### src/rtl/seven_segment_scanner.sv
// Time-multiplexed N-digit hex seven-segment driver with shadow capture and blanking.
// Optional macro SEVEN_SEG_LEADING_ZERO_BLANK_EN also darkens leading zero digits.
module seven_segment_scanner #(
  parameter int unsigned NUM_DIGITS = 4,
  parameter int unsigned SCAN_DIV   = 50000,
  parameter bit          ACTIVE_LOW = 1'b1
) (
  input  logic                      i_clk,
  input  logic                      i_reset_n,
  input  logic [4*NUM_DIGITS-1:0]   i_num_binary,
  input  logic [NUM_DIGITS-1:0]     i_blank,
  input  logic                      i_load,
  output logic [6:0]                o_display,
  output logic [NUM_DIGITS-1:0]     o_digit_en,
  output logic                      o_frame_done
);

  localparam int unsigned PW = (SCAN_DIV > 1) ? $clog2(SCAN_DIV) : 1;
  localparam int unsigned IW = (NUM_DIGITS > 1) ? $clog2(NUM_DIGITS) : 1;
  localparam int unsigned DW = 4 * NUM_DIGITS;
  localparam logic [PW-1:0]         PRESC_LAST = PW'(SCAN_DIV - 1);
  localparam logic [IW-1:0]         IDX_LAST   = IW'(NUM_DIGITS - 1);
  localparam logic [6:0]            SEG_OFF    = ACTIVE_LOW ? 7'h7F : 7'h00;
  localparam logic [NUM_DIGITS-1:0] EN_OFF     = {NUM_DIGITS{ACTIVE_LOW}};

  logic [PW-1:0]         r_presc;
  logic [IW-1:0]         r_idx;
  logic [DW-1:0]         r_data;
  logic [NUM_DIGITS-1:0] r_blank;
  logic [6:0]            r_display;
  logic [NUM_DIGITS-1:0] r_digit_en;
  logic                  r_frame_done;

  logic                  w_tick;
  logic [PW-1:0]         w_presc_nxt;
  logic [IW-1:0]         w_idx_nxt;
  logic [DW-1:0]         w_data_nxt;
  logic [NUM_DIGITS-1:0] w_blank_nxt;
  logic [3:0]            w_nib;
  logic                  w_dark;
  logic [IW-1:0]         w_msd;
  logic [6:0]            w_display_nxt;
  logic [NUM_DIGITS-1:0] w_digit_en_nxt;
  logic                  w_frame_done_nxt;

  // Segments-on pattern (g..a) for one hex nibble, before polarity
  function automatic logic [6:0] hex_to_seg(input logic [3:0] nib);
    logic [6:0] seg;
    seg = 7'b0000000;
    case (nib)
      4'h0: seg = 7'b0111111;
      4'h1: seg = 7'b0000110;
      4'h2: seg = 7'b1011011;
      4'h3: seg = 7'b1001111;
      4'h4: seg = 7'b1100110;
      4'h5: seg = 7'b1101101;
      4'h6: seg = 7'b1111101;
      4'h7: seg = 7'b0000111;
      4'h8: seg = 7'b1111111;
      4'h9: seg = 7'b1101111;
      4'hA: seg = 7'b1110111;
      4'hB: seg = 7'b1111100;
      4'hC: seg = 7'b0111001;
      4'hD: seg = 7'b1011110;
      4'hE: seg = 7'b1111001;
      4'hF: seg = 7'b1110001;
      default: seg = 7'b0000000;
    endcase
    return seg;
  endfunction

  // Register bank: scan counters, shadow copy and registered pin drivers
  always_ff @(posedge i_clk or negedge i_reset_n) begin
    if (!i_reset_n) begin
      r_presc      <= '0;
      r_idx        <= '0;
      r_data       <= '0;
      r_blank      <= '0;
      r_display    <= SEG_OFF;
      r_digit_en   <= EN_OFF;
      r_frame_done <= 1'b0;
    end else begin
      r_presc      <= w_presc_nxt;
      r_idx        <= w_idx_nxt;
      r_data       <= w_data_nxt;
      r_blank      <= w_blank_nxt;
      r_display    <= w_display_nxt;
      r_digit_en   <= w_digit_en_nxt;
      r_frame_done <= w_frame_done_nxt;
    end
  end

  // Next-state and output decode; outputs follow the pre-edge index and shadow
  always_comb begin
    w_tick           = (r_presc == PRESC_LAST);
    w_presc_nxt      = r_presc + PW'(1);
    w_idx_nxt        = r_idx;
    w_data_nxt       = r_data;
    w_blank_nxt      = r_blank;
    w_nib            = 4'h0;
    w_dark           = 1'b0;
    w_msd            = '0;
    w_digit_en_nxt   = '0;
    w_frame_done_nxt = w_tick && (r_idx == IDX_LAST);

    if (w_tick) begin
      w_presc_nxt = '0;
      w_idx_nxt   = (r_idx == IDX_LAST) ? '0 : r_idx + IW'(1);
    end

    if (i_load) begin
      w_data_nxt  = i_num_binary;
      w_blank_nxt = i_blank;
    end

    for (int k = 0; k < int'(NUM_DIGITS); k++) begin
      if (IW'(k) == r_idx) begin
        w_nib             = r_data[4*k +: 4];
        w_dark            = r_blank[k];
        w_digit_en_nxt[k] = 1'b1;
      end
      if (r_data[4*k +: 4] != 4'h0) begin
        w_msd = IW'(k);
      end
    end

`ifdef SEVEN_SEG_LEADING_ZERO_BLANK_EN
    if (r_idx > w_msd) begin
      w_dark = 1'b1;
    end
`endif

    w_display_nxt  = w_dark ? SEG_OFF
                            : (ACTIVE_LOW ? ~hex_to_seg(w_nib) : hex_to_seg(w_nib));
    w_digit_en_nxt = w_digit_en_nxt ^ EN_OFF;
  end

  assign o_display    = r_display;
  assign o_digit_en   = r_digit_en;
  assign o_frame_done = r_frame_done;

endmodule

### config.mk
export PLATFORM = asap7
export DESIGN_NAME = seven_segment_scanner
export DESIGN_NICKNAME = d
export VERILOG_FILES = /design/src/rtl/seven_segment_scanner.sv
export SDC_FILE = /design/constraint.sdc
export NUM_CORES = 1
export LEC_CHECK = 0
export BUFFER_PORTS_ARGS = -buffer_cell BUFx2_ASAP7_75t_R
export CORE_ASPECT_RATIO = 0.75
export CORE_MARGIN = 1
export CORE_UTILIZATION = 45
export CORNER = TC
export CTS_BUF_LIST = BUFx4_ASAP7_75t_R BUFx8_ASAP7_75t_R
export DETAILED_ROUTE_END_ITERATION = 16
export PLACE_DENSITY = 0.77
export SYNTH_ARGS = -nofsm -noshare
export SYNTH_HDL_FRONTEND = slang
export SYNTH_SLANG_ARGS = --single-unit
export TNS_END_PERCENT = 1
### constraint.sdc
# times in ps, capacitances in fF
create_clock -name i_clk -period 330 [get_ports i_clk]
set_input_delay 0 -clock i_clk [delete_from_list [all_inputs] [get_ports i_clk]]
set_output_delay 0 -clock i_clk [all_outputs]
set_load 10 [all_outputs]
## Word level (Yosys, flattened, before mapping)

Memories as Yosys holds them, arrays and structs flattened.
Cells that the tools add are included.

| word-level totals | value |
|---|---|
| flip-flop bits (word level) | 50 |
| word-level logic and storage cells | 34 |
| input port bits | 23 |
| memories | 1 |
| output and inout bits | 12 |
| ROM bits | 112 |

| cells by class | value |
|---|---|
| reduce and logical (&&, ||, !) cells | 2 |
| eq/ne operators | 5 |
| multiplexer cells | 15 |
| add/sub/neg operators | 2 |
| bitwise gates (word level) | 2 |

Memories:

| name | depth | width | read ports | clocked after Yosys merged registers in | write ports | RTL line | text |
|---|---|---|---|---|---|---|---|
| (no name shown) | 16 | 7 | 1 | 0 | 0 | 50 | `case (nib)` |

Operators by type and width:

| operator | count |
|---|---|
| adder 16 x 1 -> 16 bit, second input constant | 1 |
| equality test 16 bit, second input constant | 1 |
| two-way mux 16 bit | 1 |
| two-way mux 4 bit | 4 |
| two-way mux 1 bit | 8 |
| two-way mux 7 bit | 1 |
| NOT 7 bit | 1 |
| equality test 2 bit, first input constant | 2 |
| NOT 4 bit | 1 |
| adder 2 x 1 -> 2 bit, second input constant | 1 |
| equality test 1 x 2 -> 1 bit, first input constant | 1 |
| equality test 2 bit, second input constant | 1 |
| zero test 2 bit | 1 |
| two-way mux 2 bit | 1 |
| logical AND 1 bit | 1 |

## Longest topological paths before layout

Gate-level depths: netlist of the first run.
An unclocked memory read counts as a cell.

| depth | value |
|---|---|
| depth after elaboration | 8 |
| gate-level depth with buffers | 7 |
| gate-level depth less buffers | 5 |

## Worst setup path after synthesis of the first run

No wires, ideal clock.

| timing path | value |
|---|---|
| path kind | register to register |
| start | reg r_presc[0] |
| end | reg r_presc[14] |
| clock period less this slack | 299.1 ps |
| data required time | 307.4 ps |
| data arrival time | 276.5 ps |
| path buffers | 0 |
| setup time | 22.6 ps |
| slack | 30.9 ps |
| stages on the path, launching flop included | 6 |
| cells stage by stage | DFFASRHQNx1 > OR4x2 > OR4x1 > OR5x1 > XNOR2x1 > NOR2x2 |

| on the way | value |
|---|---|
| longest elaborated chain between the ends | 2 |
| elaborated cells on any way between the ends | 3 |
| classes of those cells | 1 x add/sub; 1 x eq/ne; 1 x mux |

Ends and longest elaborated chain:

| item | RTL line | text |
|---|---|---|
| start: declaration | 26 | `logic [PW-1:0] r_presc;` |
| start signal: assignment | 83 | `r_presc <= w_presc_nxt;` |
| adder 16 x 1 -> 16 bit / equality test 16 bit (equally long branches) | 96, 95 |  |
| two-way mux 16 bit * | 106 | `if (w_tick) begin` |
| via w_presc_nxt[14] | 35 | `logic [PW-1:0] w_presc_nxt;` |

Mark *: on every way through the listed nets, which the timed path passes. The rest lies on a longest branch.
A chain may end at the register's enable or synchronous reset.

## Final worst setup path of the first run

| timing path | value |
|---|---|
| start | reg r_presc[2] |
| end | reg r_presc[13] |

The elaborated chain is that of the path after synthesis.

==> results.md, run 1 <==
Run status:
- The run finished with clean final reports.

Route:
- The residual antenna-violating net count after detailed routing is 0.
- Wire segments on M4 add up to 61 µm in the final route.
- The wire length on M2 is 263 µm.
- The first routing iteration left 97 violations.
- The mean number of vias per cell is 5.97.
- The total wirelength of the detailed-routed design is 631 µm.
- In the detailed route, the total length drawn on M3 is 289 µm.
- The post-detailed-route wirelength per cell is 1.44 µm.
- The final route contains 2620 vias.
- The number of design rule violations left after detail routing is 0.
- The pre-antenna-repair detailed-routing pass consisted of 4 iterations.

Final layout:
- Measured on the finished design, the core utilization comes to 59.5%.
- Summing all flip-flop and latch instances after layout gives 19.0 µm².
- The number of antenna repair diodes is 0.
- The filler cell count is 414.
- Summing all multi-input logic gate instances after layout gives 16.9 µm².
- Compared with the post-synthesis result, the final layout area differs by 30.2%.
- For this run, the post-layout net count is 403.
- Of the cells placed in the final design, the portion with a size suffix greater than 1 is 44.1%.

Timing:
- The actual slew at the worst max-slew pin is 144 ps.
- On the final layout, the worst hold slack is 0.0873 ps.
- Derived from the worst setup path, the maximum achievable clock frequency is 3280 MHz.
- Counting I/O delays and the setup requirement, the final critical path takes 305 ps.
- The final count of pins violating max slew is 0.
- The final number of hold-violating endpoints came to 0.
- Of the available clock period, the critical path in the final layout requires 92.5%.
- Setup repair after global routing left no endpoint under its margin.
- The setup total negative slack is 0 ps.
- Setup violations remaining at the end of the flow were counted as 0.
- The tightest slew margin relative to the limit is 55.0%.
- The clock tree skew after final layout is 4.30 ps.

Yosys:
- Yosys instantiated no cell more often than DFFASRHQNx1_ASAP7_75t_R.
- In the synthesized netlist the dominant register cell turns out to be DFFASRHQNx1_ASAP7_75t_R.
- The post-synthesis area per instance is 0.162 µm².
- The cell area after synthesis is 37.7 µm².
- After synthesis the netlist holds a flip-flop and latch count of 50.
- In the synthesized netlist the async set-or-reset flop fraction comes to 100%.
- The biggest area contributor in the post-synthesis netlist is DFFASRHQNx1_ASAP7_75t_R.
- The share of the Yosys chip area taken by registers is 50.3%.
- Counting every instance in the synthesized netlist gives 232.
- The count of synthesis-stage warnings from yosys is 1.
- The area share of the largest cell type after synthesis is 50.3%.
- The count of distinct cell types in the synthesized netlist is 31.
- After synthesis, the cell types taking the most area are DFFASRHQNx1_ASAP7_75t_R (50%), NOR2x1_ASAP7_75t_R (5.6%), AO21x1_ASAP7_75t_R (4.9%).
- Sorting the synthesized cells by how often they occur yields DFFASRHQNx1_ASAP7_75t_R (50), NOR2x1_ASAP7_75t_R (24), AO21x1_ASAP7_75t_R (21).

Clock tree:
- After clock tree synthesis, the clock-pin slew on the worst setup and hold paths is 27 ps.
- Clock latency on the worst-skew pair, taken at its later pin, is 58 ps.
- In this run the clock root is driven by a BUFx4_ASAP7_75t_R.
- The number of sinks driven by the clock tree is 50.
- Once the clock tree was built, the resizer swapped 0 gates to a different size.
- Buffers inserted to repair hold after CTS numbered 61.
- The number of clock buffers added by TritonCTS is 5.
- The total number of H-tree levels is 2.
- TritonCTS built the clock tree.
- The number of setup buffers added after CTS is 0.
- The clock passes through at most 2 buffers.

Power and ir drop:
- The fraction of power consumed by sequential logic is 45.5%.
- The share of total power in the clock network is 29.6%.
- VDD sags by at most 3.04 mV.
- The leakage power summed over all cells is 33.6 nW.
- The internal power contribution is 0.000218 W.
- The total power consumption of the routed design is 0.000324 W.
- The switching power summed over all nets is 0.000105 W.
- The switching portion of total power is 32.5%.
- The power per unit of standard cell area is 6600 mW/mm².
- Per report_power, the combinational group accounts for 24.9% of the total.

Worst setup path:
- The worst setup path is launched from a flip-flop.
- The worst endpoint required time is 373 ps.
- The critical path arrival is 348 ps.
- The delay of the slowest cell on the worst path is 72 ps.
- In this run the worst path has a maximum fanout of 6.
- STA classifies the critical path endpoint as a flip-flop.
- Traced cell by cell, the critical path runs through OR4x2 -> OR4x1 -> OR3x1 -> OR2x2 -> XOR2x2.
- The path type of the worst setup path is flip-flop to flip-flop.
- For this design, the slowest cell found on the critical path is DFFASRHQNx1_ASAP7_75t_R.

Global route:
- The number of global-route vias before repair is 2312.
- The first-pass GRT wire length is 1.05 mm.
- After global routing the overflow that remains totals 0.
- The global-route total usage across every layer is 6.34%.
- The largest net degree at the start of global routing is 35.

Floorplan:
- The floorplan step defined a core boundary enclosing 82.4 µm².
- The cell row count is 29.
- The die covers 125 µm².
- In this run the horizontal extent of the chip is 12.6 µm.
- Pin placement for this block handled 35 I/O pins.
- The die is 9.92 µm tall.
- Once the floorplan was initialized, standard cells occupied 45.7% of the core.

Placed design:
- Input and output buffers added on the ports amount to 34.
- The HPWL after detailed placement is 441 µm.
- The congestion estimate from routability-driven global placement came to 0.536.

Run:
- The count of max-cap constraint violations is 0.

Hold path:
- The class of the tightest hold or removal check is primary input to asynchronous set/reset pin.
critical path: cells and delay by family (launching register included):
family	cells	cell delay, ps
xor gates and xnor gates	1	33
DFF	1	72
and+or+nand+nor	4	185
per-layer routing:
metal,track usage (%),vias to the layer above,share of wire (%)
M1,-,1038,-
M2,15.8,1403,42
M3,11.5,159,46
M4,1.98,20,9.7
M5,1.91,0,2.7
M6,0,0,0
M7,0,-,0
state kept, by name (all words and copies together), names as in the netlist:
register,flops
o_display,7
r_data,16
r_blank,4
r_idx,2
o_digit_en,4
o_frame_done,1
r_presc,16
cell families (layout without fill, tap and decap cells):
group	count (synthesis)	in the layout	share of synthesized area, %
fa+ha+maj	1	1	0.348
xor+xnor	13	13	5.57
other cells	1	50	0.116
simple gates	82	82	19.9
buf+inv	29	129	4.61
flops	50	50	50.3
compound gates	56	56	19.2
through the flow:
step	std cells	area, µm²	setup slack [ps]
3_3_place_gp	370	43.7	33.8
2_1_floorplan	281	39.8	30.9
5_1_grt	439	49.0	20.5
3_5_place_dp	370	43.7	30.3
6_report	439	49.0	24.9
4_1_cts	439	49.0	26.5
layout by cell type (no fill, tap or decap):
| cell | n |
|---|---|
| MAJx2_ASAP7_75t_R | 1 |
| XNOR2x2_ASAP7_75t_R | 6 |
| AND2x2_ASAP7_75t_R | 17 |
| BUFx6f_ASAP7_75t_R | 1 |
| TIEHIx1_ASAP7_75t_R | 50 |
| AOI211x1_ASAP7_75t_R | 6 |
| OA21x2_ASAP7_75t_R | 3 |
| OA211x2_ASAP7_75t_R | 9 |
| AO211x2_ASAP7_75t_R | 7 |
| OR5x1_ASAP7_75t_R | 2 |
| AO221x1_ASAP7_75t_R | 4 |
| NOR2x1_ASAP7_75t_R | 24 |
| BUFx8_ASAP7_75t_R | 1 |
| BUFx4_ASAP7_75t_R | 5 |
| NAND2x1_ASAP7_75t_R | 12 |
| NOR2x2_ASAP7_75t_R | 1 |
| INVx4_ASAP7_75t_R | 2 |
| XOR2x2_ASAP7_75t_R | 6 |
| AND5x1_ASAP7_75t_R | 3 |
| DFFASRHQNx1_ASAP7_75t_R | 50 |
| INVx2_ASAP7_75t_R | 1 |
| OAI21x1_ASAP7_75t_R | 5 |
| OR3x1_ASAP7_75t_R | 7 |
| OR2x2_ASAP7_75t_R | 6 |
| OA222x2_ASAP7_75t_R | 1 |
| OR4x1_ASAP7_75t_R | 4 |
| AND4x1_ASAP7_75t_R | 1 |
| AND3x1_ASAP7_75t_R | 4 |
| BUFx2_ASAP7_75t_R | 95 |
| AO21x1_ASAP7_75t_R | 21 |
| INVx1_ASAP7_75t_R | 19 |
| XNOR2x1_ASAP7_75t_R | 1 |
| BUFx3_ASAP7_75t_R | 5 |
| OR4x2_ASAP7_75t_R | 1 |
cell type report:
type | count | share of cell area (%)
flip-flops and latches | 50 | 38.7
well taps | 58 | 3.45
inverters | 20 | 1.87
multi-input cells | 152 | 34.5
clock buffers | 6 | 1.40
clock inverters | 2 | 0.297
tie cells | 50 | 4.46
repair buffers | 101 | 15.3
power groups by stage:
stage / Sequential (W) / Combinational [W] / Clock (W)
global placement: 0.000151 / 0.0000651 / 0
CTS: 0.000147 / 0.0000799 / 0.0000968
global route: 0.000148 / 0.0000843 / 0.000102
finish: 0.000147 / 0.0000805 / 0.0000959
floorplan: 0.000150 / 0.0000513 / 0
detailed placement: 0.000151 / 0.0000655 / 0
worst paths after layout:
check                                 start       endpoint  slack, ps  depth (start not counted)
max                              r_presc[2]    r_presc[13]         25                          5
min                               i_reset_n  o_digit_en[1]       0.09                          4
max reg2reg                      r_presc[2]    r_presc[13]         25                          5
min reg2reg                        r_idx[0]  o_digit_en[2]         61                          1
max in group asynchronous         i_reset_n     r_data[15]        244                          5
min in group i_clk         i_num_binary[11]     r_data[11]          8                          5
(Power assumes the default switching activity.)
==> run 2: changes to the inputs <==
--- a/config.mk
+++ b/config.mk
@@ -6,13 +6,14 @@
 export NUM_CORES = 1
 export LEC_CHECK = 0
 export BUFFER_PORTS_ARGS = -buffer_cell BUFx2_ASAP7_75t_R
+export CAP_MARGIN = 20
 export CORE_ASPECT_RATIO = 0.75
 export CORE_MARGIN = 1
 export CORE_UTILIZATION = 45
 export CORNER = TC
 export CTS_BUF_LIST = BUFx4_ASAP7_75t_R BUFx8_ASAP7_75t_R
 export DETAILED_ROUTE_END_ITERATION = 16
-export PLACE_DENSITY = 0.77
+export PLACE_DENSITY = 0.66
 export SYNTH_ARGS = -nofsm -noshare
 export SYNTH_HDL_FRONTEND = slang
 export SYNTH_SLANG_ARGS = --single-unit
==> results.md, run 2 (synthesis gave the netlist of run 1 again) <==
Run status:
- The run finished, with violations left.
- The checks that failed: hold timing.

Timing:
- The achievable frequency was 3250 MHz (-0.99%).
- The post-route minimum period was 308 ps (+3.06 ps).
- Setup repair after global routing left no endpoint under its margin.
- The setup total negative slack is 0 ps (unchanged).
- The final hold slack is -3.77 ps (-3.85 ps).
- The tightest slew margin relative to the limit came to 55.2% (+0.18 points).
- The final number of hold-violating endpoints is 5 (+5).
- The final count of pins violating max slew was 0 (unchanged).
- The actual slew at the worst max-slew pin is 143 ps (-0.587 ps).
- The clock tree skew after final layout was 3.76 ps (-0.543 ps).
- The fraction of the cycle the final worst path needs is 93.4% (+0.93 points).
- The final number of setup-violating endpoints came to 0 (unchanged).

Final layout:
- The number of nets in the layout is 403 (unchanged).
- The share of the core filled with cells came to 59.3% (-0.11 points).
- The growth of design area from synthesis to finish is 29.9%.
- The final instance area came to 48.9 µm² (-0.18%).
- The top cell types in the final layout, fill and taps aside, are BUFx2_ASAP7_75t_R (94), DFFASRHQNx1_ASAP7_75t_R (50), TIEHIx1_ASAP7_75t_R (50), NOR2x1_ASAP7_75t_R (24), AO21x1_ASAP7_75t_R (21).
- Leaving out fill and tap cells, the most frequent cell in the layout is BUFx2_ASAP7_75t_R.
- The layout cell share with drive strength beyond 1 was 44.1% (unchanged).
- The filler cell count is 426 (+2.9%).
- The number of antenna repair diodes is 0 (unchanged).

Placed design:
- The count of buffers from port buffering was 34 (unchanged).
- The instance area after placement is 43.8 µm² (about the same).
- The HPWL after detailed placement came to 451 µm (+2.3%).
- The final weighted congestion in routability-driven placement came to 0.522 (-2.5%).

Global route:
- The global-route total usage across every layer is 6.60% (+0.25 points).
- The first-pass GRT wire length came to 1.10 mm (+4.7%).
- The M3 demand-to-capacity share in global routing was 12.0% (+0.52 points).
- The number of global-route vias before repair is 2486 (+7.5%).
- The global routing usage on M2 is 16.6% (+0.77 points).
- The final global-route overflow total was 0 (unchanged).
- The layer carrying the most global-route usage is M2.
- The largest net degree at the start of global routing is 35 (unchanged).
- The global-route M4 utilization is 2.32% (+0.35 points).

Route:
- The mean number of vias per cell is 6.00 (+0.53%).
- The number of vias after detailed routing is 2634 (+0.53%).
- The number of iterations in the first detailed-routing pass is 2 (-2).
- The total wirelength of the detailed-routed design came to 641 µm (+1.6%).
- The number of design rule violations left after detail routing came to 0 (unchanged).
- The DRC violation total after the first TritonRoute iteration is 65 (-33%).
- The post-detailed-route wirelength per cell is 1.46 µm (+1.6%).
- The residual antenna-violating net count after detailed routing came to 0 (unchanged).

Worst setup path:
- The worst setup path is captured at a flip-flop.
- The path type of the worst setup path is flip-flop to flip-flop.
- The critical-path cell with the highest stage delay is DFFASRHQNx1_ASAP7_75t_R.
- In this run the critical register-to-register path is launched from r_presc[2].
- The delay of the slowest cell on the worst path was 72 ps (about the same).
- The maximum fanout along the worst path came to 6 (unchanged).
- The critical path starts at r_presc[2].
- The worst endpoint required time is 371 ps (about the same).
- The critical path arrival is 350 ps (+2 ps).
- The startpoint class of the critical path is a flip-flop.
- The signal on the critical path passes through OR4x2 -> OR4x1 -> OR3x1 -> OR2x2 -> XOR2x2.

Clock tree:
- The clock-pin slew on the worst setup and hold paths was 27 ps (about the same).
- TritonCTS built the clock tree.
- The number of gates resized after CTS came to 0 (unchanged).
- The maximum number of buffers from clock root to sink came to 2 (unchanged).
- The number of setup buffers added after CTS was 0 (unchanged).
- The cell at the root of the clock tree is BUFx4_ASAP7_75t_R.
- The total number of H-tree levels is 2 (unchanged).
- The cts-stage hold buffer count is 60 (-1.6%).
- The insertion delay of the later-clocked pin in the worst-skew pair was 58 ps (about the same).
- The number of sinks driven by the clock tree came to 50 (unchanged).
- The CTS buffer count is 5 (unchanged).

Floorplan:
- The number of primary I/O pins is 35 (unchanged).
- The core area is 82.4 µm² (unchanged).
- The die height was 9.92 µm (unchanged).
- The area enclosed by the die boundary is 125 µm² (unchanged).
- The cell row count is 29 (unchanged).
- The die boundary width is 12.6 µm (unchanged).
- The effective utilization at floorplan came to 45.7% (unchanged).

Power and ir drop:
- The power per unit of standard cell area is 6580 mW/mm² (-0.32%).
- The leakage power summed over all cells came to 33.4 nW (-0.43%).
- The largest vdd supply drop is 3.00 mV (-1.1%).

Run:
- The count of max-cap constraint violations was 0 (unchanged).

Hold path:
- The class of the tightest hold or removal check is primary input to asynchronous set/reset pin.
## run 2: cell types whose count changed in the layout (fill, tap and decap cells not counted)
| cell | before | now |
|---|---|---|
| BUFx3_ASAP7_75t_R | 5 | 7 |
| BUFx8_ASAP7_75t_R | 1 | 0 |
| INVx4_ASAP7_75t_R | 2 | 1 |
| BUFx6f_ASAP7_75t_R | 1 | 0 |
| INVx3_ASAP7_75t_R | 0 | 1 |
| BUFx4_ASAP7_75t_R | 5 | 7 |
| INVx2_ASAP7_75t_R | 1 | 0 |
| BUFx2_ASAP7_75t_R | 95 | 94 |
## run 2: final cells by class
cell class / instances / area (µm²) / share of cell area, %
flip-flops and latches: 50 / 19.0 / 38.7
well taps: 58 / 1.69 / 3.46
tie cells: 50 / 2.19 / 4.47
multi-input cells: 152 / 16.9 / 34.6
clock inverters: 1 / 0.0729 / 0.149
repair buffers: 101 / 7.46 / 15.3
clock buffers: 7 / 0.714 / 1.46
inverters: 20 / 0.919 / 1.88
## run 2: critical path: cells and delay by family, from the launching register on
family | cells | cell delay [ps]
xor+xnor | 1 | 32
simple gates | 4 | 186
flops | 1 | 72
## run 2: metrics by stage
stage	power [W]	worst slack, ps	instances	hold slack, ps
6_report	0.000322	21.8	439	-3.77
5_1_grt	0.000333	15.7	439	0.721
4_1_cts	0.000323	23.5	439	0.875
3_5_place_dp	0.000217	29.0	371	22.1
3_3_place_gp	0.000217	33.4	371	22.7
2_1_floorplan	0.000202	30.9	281	-26.7
## run 2: power breakdown
part / internal [W] / switching [W]
Combinational: 0.0000375 / 0.0000425
Sequential: 0.000141 / 0.00000665
Clock: 0.0000395 / 0.0000550
## run 2: layer usage
layer  wire length [µm]  vias up  part of all wire, %
M7                    0        -                    0
M6                    0        0                    0
M1                    -     1038                    -
M3                  294      131                   46
M4                   57       16                  8.9
M5                   13        0                  2.0
M2                  276     1449                   43
## run 2: worst paths after layout
check / end / slack (ps) / depth (start not counted)
max: r_presc[13] / 22 / 5
min: r_blank[3] / -4 / 4
max reg2reg: r_presc[13] / 22 / 5
min reg2reg: r_presc[0] / 69 / 1
max in group asynchronous: o_digit_en[0] / 268 / 4
min in group i_clk: r_data[8] / 8 / 5
